===== src/rtl/riscv_pkg.sv =====
// Shared RISC-V control-flow encodings, sequencer state type and instruction classifier.
// Pure definitions: no logic, no latency.
package riscv_pkg;

  localparam logic [6:0] OP_BRANCH = 7'h63;
  localparam logic [6:0] OP_JAL    = 7'h6F;
  localparam logic [6:0] OP_JALR   = 7'h67;

  localparam logic [2:0] F3_BEQ  = 3'd0;
  localparam logic [2:0] F3_BNE  = 3'd1;
  localparam logic [2:0] F3_BLT  = 3'd4;
  localparam logic [2:0] F3_BGE  = 3'd5;
  localparam logic [2:0] F3_BLTU = 3'd6;
  localparam logic [2:0] F3_BGEU = 3'd7;

  typedef enum logic {RUN, WAIT} bfc_state_t;

  typedef enum logic [1:0] {CF_NONE, CF_BR, CF_JAL, CF_JALR} cf_kind_t;

  // funct3 2/3 under the branch opcode are not legal branches and are treated as ordinary instructions.
  function automatic cf_kind_t cf_classify(input logic [6:0] op, input logic [2:0] f3);
    cf_kind_t k;
    k = CF_NONE;
    if (op == OP_BRANCH) begin
      if (f3 == F3_BEQ || f3 == F3_BNE || f3 == F3_BLT ||
          f3 == F3_BGE || f3 == F3_BLTU || f3 == F3_BGEU)
        k = CF_BR;
    end else if (op == OP_JAL) begin
      k = CF_JAL;
    end else if (op == OP_JALR) begin
      k = CF_JALR;
    end
    return k;
  endfunction

endpackage


===== src/rtl/branch_hazard_detect.sv =====
// Stall-count lookup for branch/jump source operands vs. in-flight EX/MEM writers.
// Purely combinational; x0 never hazards; JAL has no sources.
import riscv_pkg::*;

module branch_hazard_detect (
  input  cf_kind_t   kind,
  input  logic [4:0] rs1,
  input  logic [4:0] rs2,
  input  logic [4:0] ex_rd,
  input  logic       ex_regwrite,
  input  logic       ex_memread,
  input  logic [4:0] mem_rd,
  input  logic       mem_memread,
  output logic [1:0] need
);

  function automatic logic hit(input logic [4:0] r, input logic [4:0] d);
    return (r != 5'd0) && (r == d);
  endfunction

  logic use_rs1, use_rs2, ex_hit, mem_hit;

  assign use_rs1 = (kind == CF_BR) || (kind == CF_JALR);
  assign use_rs2 = (kind == CF_BR);
  assign ex_hit  = (use_rs1 && hit(rs1, ex_rd))  || (use_rs2 && hit(rs2, ex_rd));
  assign mem_hit = (use_rs1 && hit(rs1, mem_rd)) || (use_rs2 && hit(rs2, mem_rd));

  // Load in EX needs two cycles before its data reaches the ID comparator; ALU in EX or load in MEM needs one.
  always_comb begin
    need = 2'd0;
    if (ex_hit && ex_memread)       need = 2'd2;
    else if (ex_hit && ex_regwrite) need = 2'd1;
    else if (mem_hit && mem_memread) need = 2'd1;
  end

endmodule


===== src/rtl/branch_flow_ctrl.sv =====
// ID-stage branch/jump sequencer: hazard stall, zero-cycle redirect + IF/ID flush, branch/taken counters.
// Outputs are combinational from state+inputs; ext_stall freezes all state and suppresses bubble/redirect.
import riscv_pkg::*;

module branch_flow_ctrl #(
  parameter int XLEN      = 32,
  parameter int CNT_W     = 32,
  parameter int MAX_STALL = 2
) (
  input  logic             clk,
  input  logic             rst,
  input  logic             id_valid,
  input  logic [6:0]       id_op,
  input  logic [2:0]       id_funct3,
  input  logic [4:0]       id_rs1,
  input  logic [4:0]       id_rs2,
  input  logic [4:0]       ex_rd,
  input  logic             ex_regwrite,
  input  logic             ex_memread,
  input  logic [4:0]       mem_rd,
  input  logic             mem_memread,
  input  logic             branch_taken,
  input  logic [XLEN-1:0]  target_pc,
  input  logic             ext_stall,
  output logic             stall_pc,
  output logic             stall_ifid,
  output logic             bubble_idex,
  output logic             flush_ifid,
  output logic             redirect,
  output logic [XLEN-1:0]  redirect_pc,
  output logic [CNT_W-1:0] branch_cnt,
  output logic [CNT_W-1:0] taken_cnt
);

  localparam int SW = $clog2(MAX_STALL + 1);

  bfc_state_t  state;
  logic [SW-1:0] scnt;
  cf_kind_t    kind;
  logic [1:0]  need;
  logic        cf_active, stall, br_resolve;

  assign kind      = cf_classify(id_op, id_funct3);
  assign cf_active = id_valid && (kind != CF_NONE);

  branch_hazard_detect u_hazard (
    .kind        (kind),
    .rs1         (id_rs1),
    .rs2         (id_rs2),
    .ex_rd       (ex_rd),
    .ex_regwrite (ex_regwrite),
    .ex_memread  (ex_memread),
    .mem_rd      (mem_rd),
    .mem_memread (mem_memread),
    .need        (need)
  );

  // Stall and redirect are mutually exclusive by construction of this priority chain.
  always_comb begin
    stall      = 1'b0;
    redirect   = 1'b0;
    br_resolve = 1'b0;
    if (!rst && !ext_stall) begin
      if (state == WAIT) begin
        stall = 1'b1;
      end else if (cf_active) begin
        if (need != 2'd0) begin
          stall = 1'b1;
        end else if (kind == CF_BR) begin
          br_resolve = 1'b1;
          redirect   = branch_taken;
        end else begin
          redirect = 1'b1;
        end
      end
    end
  end

  assign stall_pc    = stall || (!rst && ext_stall);
  assign stall_ifid  = stall_pc;
  assign bubble_idex = stall;
  assign flush_ifid  = redirect;
  assign redirect_pc = redirect ? target_pc : '0;

  always_ff @(posedge clk) begin
    if (rst) begin
      state      <= RUN;
      scnt       <= '0;
      branch_cnt <= '0;
      taken_cnt  <= '0;
    end else if (!ext_stall) begin
      case (state)
        RUN: begin
          if (cf_active && need != 2'd0) begin
            state <= WAIT;
            scnt  <= SW'(need) - SW'(1);
          end
        end
        WAIT: begin
          if (scnt != '0) scnt <= scnt - SW'(1);
          else            state <= RUN;
        end
        default: state <= RUN;
      endcase
      if (br_resolve) begin
        branch_cnt <= branch_cnt + CNT_W'(1);
        if (branch_taken) taken_cnt <= taken_cnt + CNT_W'(1);
      end
    end
  end

endmodule


===== config.mk =====
export PLATFORM = asap7
export DESIGN_NAME = branch_flow_ctrl
export DESIGN_NICKNAME = d
export VERILOG_FILES = /design/src/rtl/riscv_pkg.sv /design/src/rtl/branch_hazard_detect.sv /design/src/rtl/branch_flow_ctrl.sv
export SDC_FILE = /design/constraint.sdc
export NUM_CORES = 1
export LEC_CHECK = 0
export ABC_AREA = 1
export BUFFER_PORTS_ARGS = -buffer_cell BUFx2_ASAP7_75t_R
export CORE_UTILIZATION = 45
export CORNER = TC
export CTS_CLUSTER_DIAMETER = 50
export DETAILED_ROUTE_END_ITERATION = 10
export GPL_TIMING_DRIVEN = 0
export PLACE_DENSITY = 0.71
export SETUP_SLACK_MARGIN = 15.0
export SLEW_MARGIN = 20
export SYNTH_ARGS = -nofsm -noshare
export SYNTH_HDL_FRONTEND = slang
export SYNTH_SLANG_ARGS = --single-unit

===== constraint.sdc =====
# times in ps, capacitances in fF
create_clock -name clk -period 410 [get_ports clk]
set_clock_uncertainty 20 [all_clocks]
set_input_delay 41 -clock clk [delete_from_list [all_inputs] [get_ports clk]]
set_output_delay 41 -clock clk [all_outputs]
set_load 1 [all_outputs]

# Word-level counts from Yosys, hierarchy flattened
# Index checks and enable logic that the tools add are counted.
# word_totals
reg_bits,67
input_bits,70
out_inout_bits,101
# op_classes
addsub,4
eq_ne,16
n_mux,28
bitwise_logic,2
reduce_logical,35
# op_table
cell,n
"32-bit by 1-bit adder with 32-bit output, second input constant",2
32-bit two-way mux,1
"7-bit == test, second input constant",3
5-bit == test,4
1-bit two-way mux,18
1-bit logical AND,15
2-bit two-way mux,7
"3-bit == test, second input constant",4
5-bit nonzero test,2
1-bit logical OR,9
3-bit AND reduction,2
2-bit nonzero test,3
2-bit case mux with 2 select lines,1
"2-bit by 1-bit subtractor with 2-bit output, second input constant",2
"3-bit by 1-bit == test with 1-bit output, second input constant",1
3-bit zero test,1
"2-bit by 1-bit == test with 1-bit output, second input constant",1
"2-bit == test, second input constant",1
1-bit zero test,2
"2-bit by 1-bit != test with 1-bit output, second input constant",1
"2-bit != test, second input constant",1
1-bit inverter,2
1-bit case mux with 2 select lines,1
2-bit AND reduction,1

# Longest topological paths before layout
# Gate-level depths: netlist of run 1.
# logic_depth
ltp_word,22
depth_mapped,13
ltp_nobuf,12

# Cells and area by module
# A second synthesis of run 1 with hierarchy kept.
# unflattened
hier_cells,767
hier_area_um2,87.261
# by_module_without_submodules
mod,instances,cells_per_inst,area_each_um2,seq_area_each_um2
branch_flow_ctrl,1,672,77.259,19.537
branch_hazard_detect,1,95,10.002,0.000

# Worst setup path before layout of run 1
# No wires, ideal clock.
# synth_timing
kind,flip-flop to flip-flop
startpoint,reg branch_cnt[1]
endpoint,reg branch_cnt[28]
setup_ps,21.5
t_arrival_ps,325.2
t_required_ps,368.5
slack_ps,43.3
stages_incl_launch_ff,11
cell_sequence,DFFHQNx1 > NOR2x1 > AND2x2 > NAND2x1 > NOR3x1 > AND3x1 > INVx1 > OR3x1 > XOR2x2 > NAND2x1 > AOI21x1
# synth_between
elab_chain_len,1
# synth_rtl
item,line_no,text
"start, declared",branch_flow_ctrl.sv:31,"output logic [CNT_W-1:0] branch_cnt,"
"start signal, assigned",branch_flow_ctrl.sv:106,branch_cnt <= branch_cnt + CNT_W'(1);
32-bit by 1-bit adder with 32-bit output,branch_flow_ctrl.sv:106,
# No other way between the ends.
# A chain may end at the register's enable or synchronous reset.

# Worst setup path in the final report of run 1
# layout_timing
startpoint,in id_op[2]
endpoint,out redirect_pc[2]
# layout_between
elab_chain_len,18
# layout_rtl
item,line_no,text
"start, declared",branch_flow_ctrl.sv:13,"input logic [6:0] id_op,"
7-bit == test,riscv_pkg.sv:30,end else if (op == OP_JALR) begin
2-bit two-way mux,riscv_pkg.sv:30,
2-bit two-way mux,riscv_pkg.sv:28,end else if (op == OP_JAL) begin
2-bit two-way mux (*),riscv_pkg.sv:24,if (op == OP_BRANCH) begin
2-bit by 1-bit == test with 1-bit output or 2-bit == test (tied branches),"branch_hazard_detect.sv:23, branch_hazard_detect.sv:24, branch_flow_ctrl.sv:69",
1-bit logical OR,branch_hazard_detect.sv:23,assign use_rs1 = (kind == CF_BR) || (kind == CF_JALR);
1-bit logical AND,branch_hazard_detect.sv:26,"assign mem_hit = (use_rs1 && hit(rs1, mem_rd)) || (use_rs2 && hit(rs2, mem_rd));"
1-bit logical OR,branch_hazard_detect.sv:26,
[2 not listed],n/a,
2-bit two-way mux,branch_hazard_detect.sv:32,else if (ex_hit && ex_regwrite) need = 2'd1;
2-bit two-way mux,branch_hazard_detect.sv:31,if (ex_hit && ex_memread) need = 2'd2;
2-bit nonzero test,branch_flow_ctrl.sv:67,if (need != 2'd0) begin
1-bit two-way mux,branch_flow_ctrl.sv:67,
1-bit two-way mux (*),branch_flow_ctrl.sv:66,end else if (cf_active) begin
1-bit two-way mux (*),branch_flow_ctrl.sv:64,if (state == WAIT) begin
1-bit two-way mux (*),branch_flow_ctrl.sv:63,if (!rst && !ext_stall) begin
32-bit two-way mux (*),branch_flow_ctrl.sv:83,assign redirect_pc = redirect ? target_pc : '0;
"end, declared",branch_flow_ctrl.sv:30,"output logic [XLEN-1:0] redirect_pc,"
# Every way passes the cells marked *; elsewhere a longest branch is shown, timed or not.

==> impl_metrics.tcl, run 1 <==
set metrics [dict create \
    synthCells 668 \
    grt_pass1_wl_mm 2.68 \
    numCtsBuffers 9 \
    clkPwrFrac 0.469 \
    r2r_cells 10 \
    synth-seq-area-share 0.243 \
    fmax_mhz 2580 \
    start_util 0.457 \
    first_pass_iters 2 \
    cts.htree.levels 3 \
    dieArea_um2 237 \
    cts_root_buf "BUFx4" \
    synth.most_common_cell "INVx1" \
    setup-tns-final_ps 0 \
    peakVddDrop_mv 1.80 \
    worst_setup_path_start_kind "input port" \
    whs_ps 5.81 \
    postRouteAntennaNets 0 \
    power.leakage_nw 100 \
    die_w_um 15.4 \
    grtUsageTotal 0.0884 \
    fp.coreArea_um2 176 \
    pwr-share-comb 0.103 \
    hold_viol_final 0 \
    grt-ovfl-total 0 \
    relSlewSlack 0.759 \
    power.total_mw 0.448 \
    routed_wl_mm 1.69 \
    cp_slowest_cell "OA21x2" \
    grt_pass1_vias 5843 \
    synth_area_per_cell_um2 0.121 \
    p_per_area_mw_per_mm2 4500 \
    cts_tree "done" \
    synthesis.area_um2 80.6 \
    slowest_delay_ps 35 \
    rsz0062_at_grt "yes" \
    nets 925 \
    dp_hpwl_mm 1.35 \
    hold_path_depth 3 \
    vias 6119 \
    outcome "complete, no violations" \
    power_switching_mw 0.102 \
    gp_congestion 0.568 \
    clkLatencyLatePin_ps 64 \
    synth_top_flop_cell "DFFHQNx1" \
    yosys.area.top_type "DFFHQNx1" \
    pin_count 171 \
    wl_per_cell_um 1.76 \
    holdPathEnd "taken_cnt[27]$_SDFFE_PP0P_" \
    crit_required_ps 349 \
    synthDistinctLibCells 25 \
    die_h_um 15.4 \
    rows 49 \
    final_cells 958 \
    synth-seq-cells 67 \
    synthesis.nets 738 \
    async_flop_share 0 \
    clk_pin_slew_worst_paths_ps 25 \
    reg2reg_slack_ps 30 \
    setup_viol 0 \
    drcViolationCount 0 \
    synth_top_area_frac 0.243 \
    pwr-share-seq 0.428 \
    synth_common_cells "84 x INVx1, 67 x DFFHQNx1, 62 x XOR2x2" \
    grt_max_degree 13 \
    p_int_mw 0.346 \
    critPathCaptureType "output port" \
    worst-endpoint-arrival_ps 327 \
    post-route-period-util 0.947 \
    synth_area_leaders "DFFHQNx1 24%, XOR2x2 12%, AOI21x1 8.5%" \
    drv_cap 0 \
    path_cells "BUFx2 -> INVx2 -> NAND2x1 -> OAI21x1 -> NOR2x1 -> NAND3x1 -> INVx1 -> OAI21x1 -> NAND2x2 -> NOR2x1 -> OA21x2 -> BUFx4f -> AND2x2 -> BUFx2" \
    final_util 0.564 \
    drive_above_1_share 0.441 \
    syn_to_final_growth_pct 23.6 \
    dp_cells 933 \
    slew_viol_final 0 \
    path_class "in -> out" \
    yosys_warnings 1 \
    worst_pin_slew_ps 77.0 \
    clock_sinks 67 \
    worstReg2RegStart "taken_cnt[0]$_SDFFE_PP0P_" \
    via_per_inst 6.39 \
    worstHoldStart "rst" \
    diodes 0 \
    numPortBuffers 167 \
    drt_iter0_drc 108 \
    cts_max_path_buffers 2 \
    hold_class "in -> reg" \
    rr_endpoint "taken_cnt[30]$_SDFFE_PP0P_" \
    switching_share 0.227 \
    crit_fanout 10 \
    layout_min_cycle_time_ps 388 \
]
routing by layer:
layer	part of all wire	wire, um	global-route usage
M2	0.40	674	0.198
M3	0.46	775	0.166
M4	0.079	133	0.0329
M5	0.060	102	0.0361
M6	0	0	0
M7	0	0	0
sequential cells by signal, indices dropped and copies added (netlist names):
name / cells
scnt: 2
taken_cnt: 32
branch_cnt: 32
state: 1
critical path, delay by kind of cell:
kind	cells	cell delay, ps
buffers and inverters	5	89
AND/OR/NAND/NOR	6	115
AO/OA/AOI/OAI	3	78
logic make-up (layout without fill, tap and decap cells):
logic type	after synthesis	count (layout)	synth area share
compound gates	140	140	0.193
xor+xnor	74	74	0.147
flops	67	67	0.243
buf+inv	126	318	0.0880
simple gates	261	261	0.329
final cells by class:
type                       instances  area, um2
timing repair buffer             176       12.9
inverter                          88       3.94
clock buffer                      15       2.67
fill                            1001       76.9
buffer                            38       3.35
tap                               98       2.86
sequential                        67       19.5
clock inverter                     1      0.117
multi-input combinational        475       54.2
metrics by stage:
| stage | instance area (um2) | worst slack, ps |
|---|---|---|
| final | 99.6 | 21.7 |
| after global routing | 99.6 | 5.60 |
| after CTS | 99.2 | 13.7 |
| after detailed placement | 95.6 | -5.61 |
| after global placement | 95.6 | -3.64 |
| after floorplan | 80.6 | 43.3 |
power by group through the flow:
stage / combinational, mW / clock [mW] / sequential (mW)
after global placement: 0.0451 / 0 / 0.200
after floorplan: 0.0285 / 0 / 0.200
final: 0.0461 / 0.210 / 0.192
after global routing: 0.0483 / 0.219 / 0.192
after detailed placement: 0.0453 / 0 / 0.200
after CTS: 0.0459 / 0.213 / 0.192
how the worst max path moves through the flow:
stage / from / slack, ps / endpoint
5_1_grt: id_op[2] / 6 / redirect_pc[25]
2_1_floorplan: branch_cnt[1]$_SDFFE_PP0P_ / 43 / branch_cnt[28]$_SDFFE_PP0P_
4_1_cts: id_op[5] / 14 / redirect_pc[25]
6_report: id_op[2] / 22 / redirect_pc[2]
3_5_place_dp: id_op[5] / -6 / redirect_pc[20]
3_3_place_gp: id_op[5] / -4 / redirect_pc[20]
layout by cell type (no fill, tap or decap), types with 16 or more instances in the layout:
| cell type | instances |
|---|---|
| BUFx2 | 197 |
| INVx1 | 83 |
| DFFHQNx1 | 67 |
| XOR2x2 | 62 |
| AOI21x1 | 59 |
| NOR2x1 | 56 |
| AND3x1 | 46 |
| OAI21x1 | 43 |
| AND2x2 | 42 |
| NAND2x1 | 42 |
| NAND3x1 | 39 |
| OA21x2 | 22 |
| AO21x1 | 16 |
timing repair:
action	4_1_cts	5_1_grt
setup buffers	4	1
hold buffers	3	1
pin swaps	5	4
resized for setup	10	3
hold endpoints to repair	3	1
setup endpoints to repair	33	33
Power figures use the tool's default switching activity.
==> run 2: changes to the inputs <==
--- a/config.mk
+++ b/config.mk
@@ -7,12 +7,13 @@
 export LEC_CHECK = 0
 export ABC_AREA = 1
 export BUFFER_PORTS_ARGS = -buffer_cell BUFx2_ASAP7_75t_R
-export CORE_UTILIZATION = 45
+export CORE_UTILIZATION = 53
 export CORNER = TC
+export CTS_BUF_LIST = BUFx4_ASAP7_75t_R
 export CTS_CLUSTER_DIAMETER = 50
 export DETAILED_ROUTE_END_ITERATION = 10
 export GPL_TIMING_DRIVEN = 0
-export PLACE_DENSITY = 0.71
+export PLACE_DENSITY = 0.81
 export SETUP_SLACK_MARGIN = 15.0
 export SLEW_MARGIN = 20
 export SYNTH_ARGS = -nofsm -noshare
==> run 2 against run 1 <==
Final area fell by 0.22%. Global-route usage rose by 1.6 points. Utilization is 10 points higher. Maximum frequency is 1.4% higher. Non-clock buffer count is the same. Critical path depth is 1 lower. Largest cell class unchanged.
==> impl_metrics.tcl, run 2 (synthesis results as in run 1) <==
set metrics [dict create \
    busiest_layer "M2" \
    first_pass_iters 4 \
    crit_required_ps 349 \
    clkLatencyLatePin_ps 64 \
    clock_sinks 67 \
    worst_pin_slew_ps 74.6 \
    diodes 0 \
    dieArea_um2 205 \
    dp_cells 925 \
    numCtsBuffers 9 \
    crit_fanout 5 \
    drt_iter0_drc 112 \
    gp_congestion 0.600 \
    cts_tree "done" \
    gr-usage-m2 0.215 \
    post-route-period-util 0.934 \
    clk_pin_slew_worst_paths_ps 21 \
    grtUsageTotal 0.104 \
    p_per_area_mw_per_mm2 3620 \
    power.total_mw 0.360 \
    fmax_mhz 2610 \
    rsz0062_at_grt "yes" \
    drcViolationCount 0 \
    postRouteAntennaNets 0 \
    wl_per_cell_um 1.90 \
    die_h_um 14.3 \
    slew_viol_final 0 \
    numPortBuffers 167 \
    cts_max_path_buffers 2 \
    via_per_inst 6.57 \
    grt-ovfl-total 0 \
    path_cells "BUFx2 -> XNOR2x2 -> NAND3x1 -> NOR2x1 -> NAND2x1 -> AOI21x1 -> NOR2x2 -> NAND2x2 -> NOR2x2 -> OA21x2 -> BUFx6f -> AND2x2 -> BUFx2" \
    fp.coreArea_um2 149 \
    cts_root_buf "BUFx4" \
    crit_family "simple AND/OR/NAND/NOR gates" \
    grt_util_m4 0.0356 \
    vias 6240 \
    syn_to_final_growth_pct 23.3 \
    grt_pass1_vias 6218 \
    setup_viol 0 \
    nFillCells 805 \
    power.leakage_nw 102 \
    grt_pass1_wl_mm 2.82 \
    cts.htree.levels 3 \
    hold_viol_final 0 \
    worst-endpoint-arrival_ps 322 \
    layout_min_cycle_time_ps 383 \
    outcome "complete, no violations" \
    peakVddDrop_mv 1.38 \
    drv_cap 0 \
    path_class "in -> out" \
    cp_slowest_cell "XNOR2x2" \
    final_cells 950 \
    dp_hpwl_mm 1.43 \
    pin_count 171 \
    worst_setup_path_start_kind "input port" \
    drive_above_1_share 0.444 \
    slowest_delay_ps 37 \
    relSlewSlack 0.767 \
    start_util 0.541 \
    final_cell_mix "182 x BUFx2, 83 x INVx1, 67 x DFFHQNx1" \
    critPathCaptureType "output port" \
    nets 926 \
    path_buf_inv 3 \
    die_w_um 14.3 \
    layout_commonest_cell "BUFx2" \
    top_regs "branch_cnt (32), taken_cnt (32), scnt (2)" \
    grt_max_degree 12 \
    rows 45 \
    routed_wl_mm 1.81 \
    m3_usage 0.211 \
    hold_class "in -> reg" \
]
==> run 2: final cells by class <==
cell class                      instances  area [um2]  share of cell area
Sequential cell                        67        19.5               0.197
Buffer                                 38        3.40              0.0342
Tap cell                               90        2.62              0.0264
Multi-Input combinational cell        476        54.9               0.553
Clock buffer                           11        1.12              0.0113
Inverter                               88        3.95              0.0398
Clock inverter                          4       0.248             0.00249
Timing Repair Buffer                  176        13.6               0.137
==> run 2: per-layer routing <==
metal	vias to the layer above	wire length (um)
M1	2529	-
M2	3259	657
M6	0	0
M3	323	916
M5	0	96
M4	129	140
M7	-	0
==> run 2: what timing repair did <==
action | CTS | global route
hold buffers | 1 | 0
setup buffers | 3 | 2
endpoints found under the hold margin | 2 | 0
gates resized for setup | 11 | 37
cloned | 0 | 4
pin swaps | 6 | 17
setup endpoints to repair | 32 | 34
==> run 2: worst reg2reg max path: stages (launching register included) <==
cell and delay [ps]:
DFFHQNx1 65, NOR2x1 29, AND2x2 37, NAND2x1 26, NOR3x2 31, AND3x2 48, INVx1 20, OR3x1 33
XOR2x2 35, NAND2x1 9, AOI21x1 12
==> run 2: worst paths after layout <==
kind	start	slack (ps)	cells past startpoint	end
setup / recovery	id_rs2[1]	27	13	redirect_pc[20]
hold reg to reg	branch_cnt[1]$_SDFFE_PP0P_	39	1	branch_cnt[1]$_SDFFE_PP0P_
setup reg to reg	branch_cnt[1]$_SDFFE_PP0P_	31	10	branch_cnt[28]$_SDFFE_PP0P_
hold / removal	ext_stall	7	4	scnt[1]$_SDFFE_PP0P_
==> run 2: where the power goes <==
group	leakage (nW)	switching (mW)	internal [mW]
Sequential	14.6	0.000000221	0.192
Combinational	85.4	0.0253	0.0218
Clock	1.54	0.0694	0.0507
==> run 2: metrics by stage <==
| step | util | hold slack, ps | instance area, um2 | TNS (ps) | setup slack (ps) |
|---|---|---|---|---|---|
| 2_1_floorplan | - | 30.1 | 80.6 | 0 | 43.3 |
| 3_3_place_gp | 0.640 | 37.3 | 95.4 | -0.279 | -0.279 |
| 3_5_place_dp | 0.640 | 40.1 | 95.4 | -71.0 | -4.44 |
| 4_1_cts | 0.654 | 3.31 | 97.4 | 0 | 13.7 |
| 5_1_grt | 0.667 | 5.41 | 99.3 | 0 | 13.7 |
| 6_report | 0.667 | 6.61 | 99.3 | 0 | 27.0 |
==> run 3: changes to the inputs <==
--- a/config.mk
+++ b/config.mk
@@ -7,15 +7,18 @@
 export LEC_CHECK = 0
 export ABC_AREA = 1
 export BUFFER_PORTS_ARGS = -buffer_cell BUFx2_ASAP7_75t_R
+export CORE_ASPECT_RATIO = 0.8
 export CORE_UTILIZATION = 53
 export CORNER = TC
 export CTS_BUF_LIST = BUFx4_ASAP7_75t_R
 export CTS_CLUSTER_DIAMETER = 50
 export DETAILED_ROUTE_END_ITERATION = 10
 export GPL_TIMING_DRIVEN = 0
-export PLACE_DENSITY = 0.81
+export PLACE_DENSITY = 0.8
 export SETUP_SLACK_MARGIN = 15.0
 export SLEW_MARGIN = 20
 export SYNTH_ARGS = -nofsm -noshare
 export SYNTH_HDL_FRONTEND = slang
+export SYNTH_HIERARCHICAL = 1
+export SYNTH_MINIMUM_KEEP_SIZE = 0
 export SYNTH_SLANG_ARGS = --single-unit
==> run 3 against run 2 <==
The run now ends with negative setup slack unresolved. Worst setup slack got worse by 48 ps. Die area grew 7.3%. Wire length up 6.6%.
==> impl_metrics.tcl, run 3 <==
set metrics [dict create \
    synth_top_flop_cell "DFFHQNx1" \
    syn_to_final_growth_pct 25.4 \
    postRouteAntennaNets 0 \
    diodes 0 \
    synth-seq-cells 67 \
    synth_top_area_frac 0.224 \
    final_cell_area_um2 109 \
    placed_cell_area_um2 102 \
    peakVddDrop_mv 1.74 \
    worstReg2RegStart "taken_cnt[4]$_SDFFE_PP0P_" \
    fp.coreArea_um2 162 \
    routed_wl_mm 1.93 \
    post-route-period-util 1.05 \
    violations "negative setup slack" \
    start_util 0.538 \
    path_class "in -> out" \
    first_pass_iters 3 \
    p_per_area_mw_per_mm2 3330 \
    drv_cap 0 \
    cts_tree "done" \
    worst_pin_slew_ps 71.8 \
    cts.htree.levels 3 \
    pin_count 171 \
    grt_max_degree 11 \
    crit_fanout 5 \
    dieArea_um2 220 \
    rows 42 \
    startpoint "id_funct3[2]" \
    gp_congestion 0.579 \
    synth_common_cells "110 x NOR2x1, 105 x INVx1, 98 x NAND2x1" \
    worst_setup_path_start_kind "input port" \
    grt_pass1_vias 6397 \
    dp_hpwl_mm 1.51 \
    rsz0062_at_grt "yes" \
    layout_min_cycle_time_ps 431 \
    final_util 0.675 \
    hold_class "in -> reg" \
    numCtsBuffers 9 \
    cts_root_buf "BUFx4" \
    slew_viol_final 0 \
    reg2reg_slack_ps 87 \
    drcViolationCount 0 \
    power.leakage_nw 114 \
    crit_end "redirect_pc[12]" \
    drt_iter0_drc 163 \
    yosys_warnings 33 \
    setup_viol 33 \
    clock_sinks 67 \
    top_regs "branch_cnt (32), taken_cnt (32), scnt (2)" \
    whs_ps 6.10 \
    grt_pass1_wl_mm 3.02 \
    via_per_inst 6.47 \
    yosys.area.top_type "DFFHQNx1" \
    grt-ovfl-total 0 \
    die_w_um 16.3 \
    fin_ws_ps -20.9 \
    synthCells 767 \
    fmax_mhz 2320 \
    layout_commonest_cell "BUFx2" \
    synth_area_per_cell_um2 0.114 \
    r2r_cells 8 \
    async_flop_share 0 \
    vias 6807 \
    critPathCaptureType "output port" \
    synthesis.nets 837 \
    hold_viol_final 0 \
    cts_max_path_buffers 2 \
    clkLatencyLatePin_ps 65 \
    final_cell_mix "142 x BUFx2, 109 x NOR2x1, 103 x INVx1" \
    nets 1034 \
    relSlewSlack 0.776 \
    drive_above_1_share 0.405 \
    synth-seq-area-share 0.224 \
    worst-endpoint-arrival_ps 370 \
    synth.most_common_cell "NOR2x1" \
    synthDistinctLibCells 35 \
    wl_per_cell_um 1.83 \
    clk_pin_slew_worst_paths_ps 22 \
    numPortBuffers 166 \
    power.total_mw 0.365 \
    synthesis.area_um2 87.3 \
    die_h_um 13.5 \
    outcome "finished, violations left" \
    rr_endpoint "taken_cnt[22]$_SDFFE_PP0P_" \
    setup-tns-final_ps -544 \
    grtUsageTotal 0.106 \
    synth_area_leaders "DFFHQNx1 22%, NOR2x1 11%, NAND2x1 9.8%" \
    crit_required_ps 349 \
]
[run 3: cell count changes in the layout (fill, tap and decap cells not counted), sizes merged, moves of 10 or more]
cell,previous run,this run
XOR2,62,32
OR3,12,2
NOR2,57,117
NOR3,6,22
NAND2,44,105
INV,92,123
NAND3,39,25
AND2,42,65
OAI21,43,32
[run 3: worst min path at each step]
stage	cells past startpoint	from	to	slack, ps
finish	5	rst	taken_cnt[3]$_SDFFE_PP0P_	6
global route	3	ext_stall	state$_SDFFE_PP0N_	2
CTS	3	ext_stall	state$_SDFFE_PP0N_	3
detailed placement	1	branch_cnt[6]$_SDFFE_PP0P_	branch_cnt[6]$_SDFFE_PP0P_	39
global placement	1	branch_cnt[6]$_SDFFE_PP0P_	branch_cnt[6]$_SDFFE_PP0P_	38
floorplan	1	branch_cnt[6]$_SDFFE_PP0P_	branch_cnt[6]$_SDFFE_PP0P_	37
[run 3: critical path, stage by stage]
cell and delay (ps):
BUFx12f 14, INVx8 6, NAND2x2 10, NOR2x2 13, NOR3x2 17, INVx2 15, NOR2x2 16, NAND3x1 18
NOR2x1 16, NAND2x1 16, AOI21x1 17, BUFx3 23, NOR2x1 12, AND3x4 30, AND3x4 36, BUFx6f 24
AND2x2 21, BUFx3 16
[run 3: logic make-up after synthesis]
kind of cell / share of synthesized area
and+or+nand+nor: 0.439
buffers and inverters: 0.0959
AOI/OAI and AO/OA: 0.169
DFF: 0.224
xor gates and xnor gates: 0.0722
[run 3: area by class of cell]
class                      count  area [um2]
clock inverter                 4       0.248
tap                           84        2.45
multi-input combinational    552        60.8
buffer                        30        3.85
fill                         905        52.8
sequential                    67        19.5
clock buffer                  11        1.12
inverter                     119        5.63
timing repair buffer         185        15.8
[run 3: repair_timing]
item	CTS	global route
pin swaps	18	11
endpoints found under the hold margin	1	0
resized for setup	87	17
endpoints found under the setup margin	92	84
hold buffers	1	0
cloned	4	0
setup buffers	11	5
[run 3: through the flow]
step | worst slack, ps | cells
floorplan | -17.2 | 767
global placement | -85.7 | 1017
detailed placement | -87.0 | 1017
CTS | -20.6 | 1048
global route | -38.7 | 1052
finish | -20.9 | 1052
[run 3: metal layers]
layer | track usage | wire length, um
M7 | 0 | 0
M6 | 0 | 0
M5 | 0.0224 | 47
M4 | 0.0462 | 258
M3 | 0.195 | 844
M2 | 0.256 | 778
[run 3: report_power, final]
part | switching, mW | internal [mW]
registers | 0.00000829 | 0.192
clock network | 0.0700 | 0.0507
logic | 0.0272 | 0.0245
total | 0.0972 | 0.267
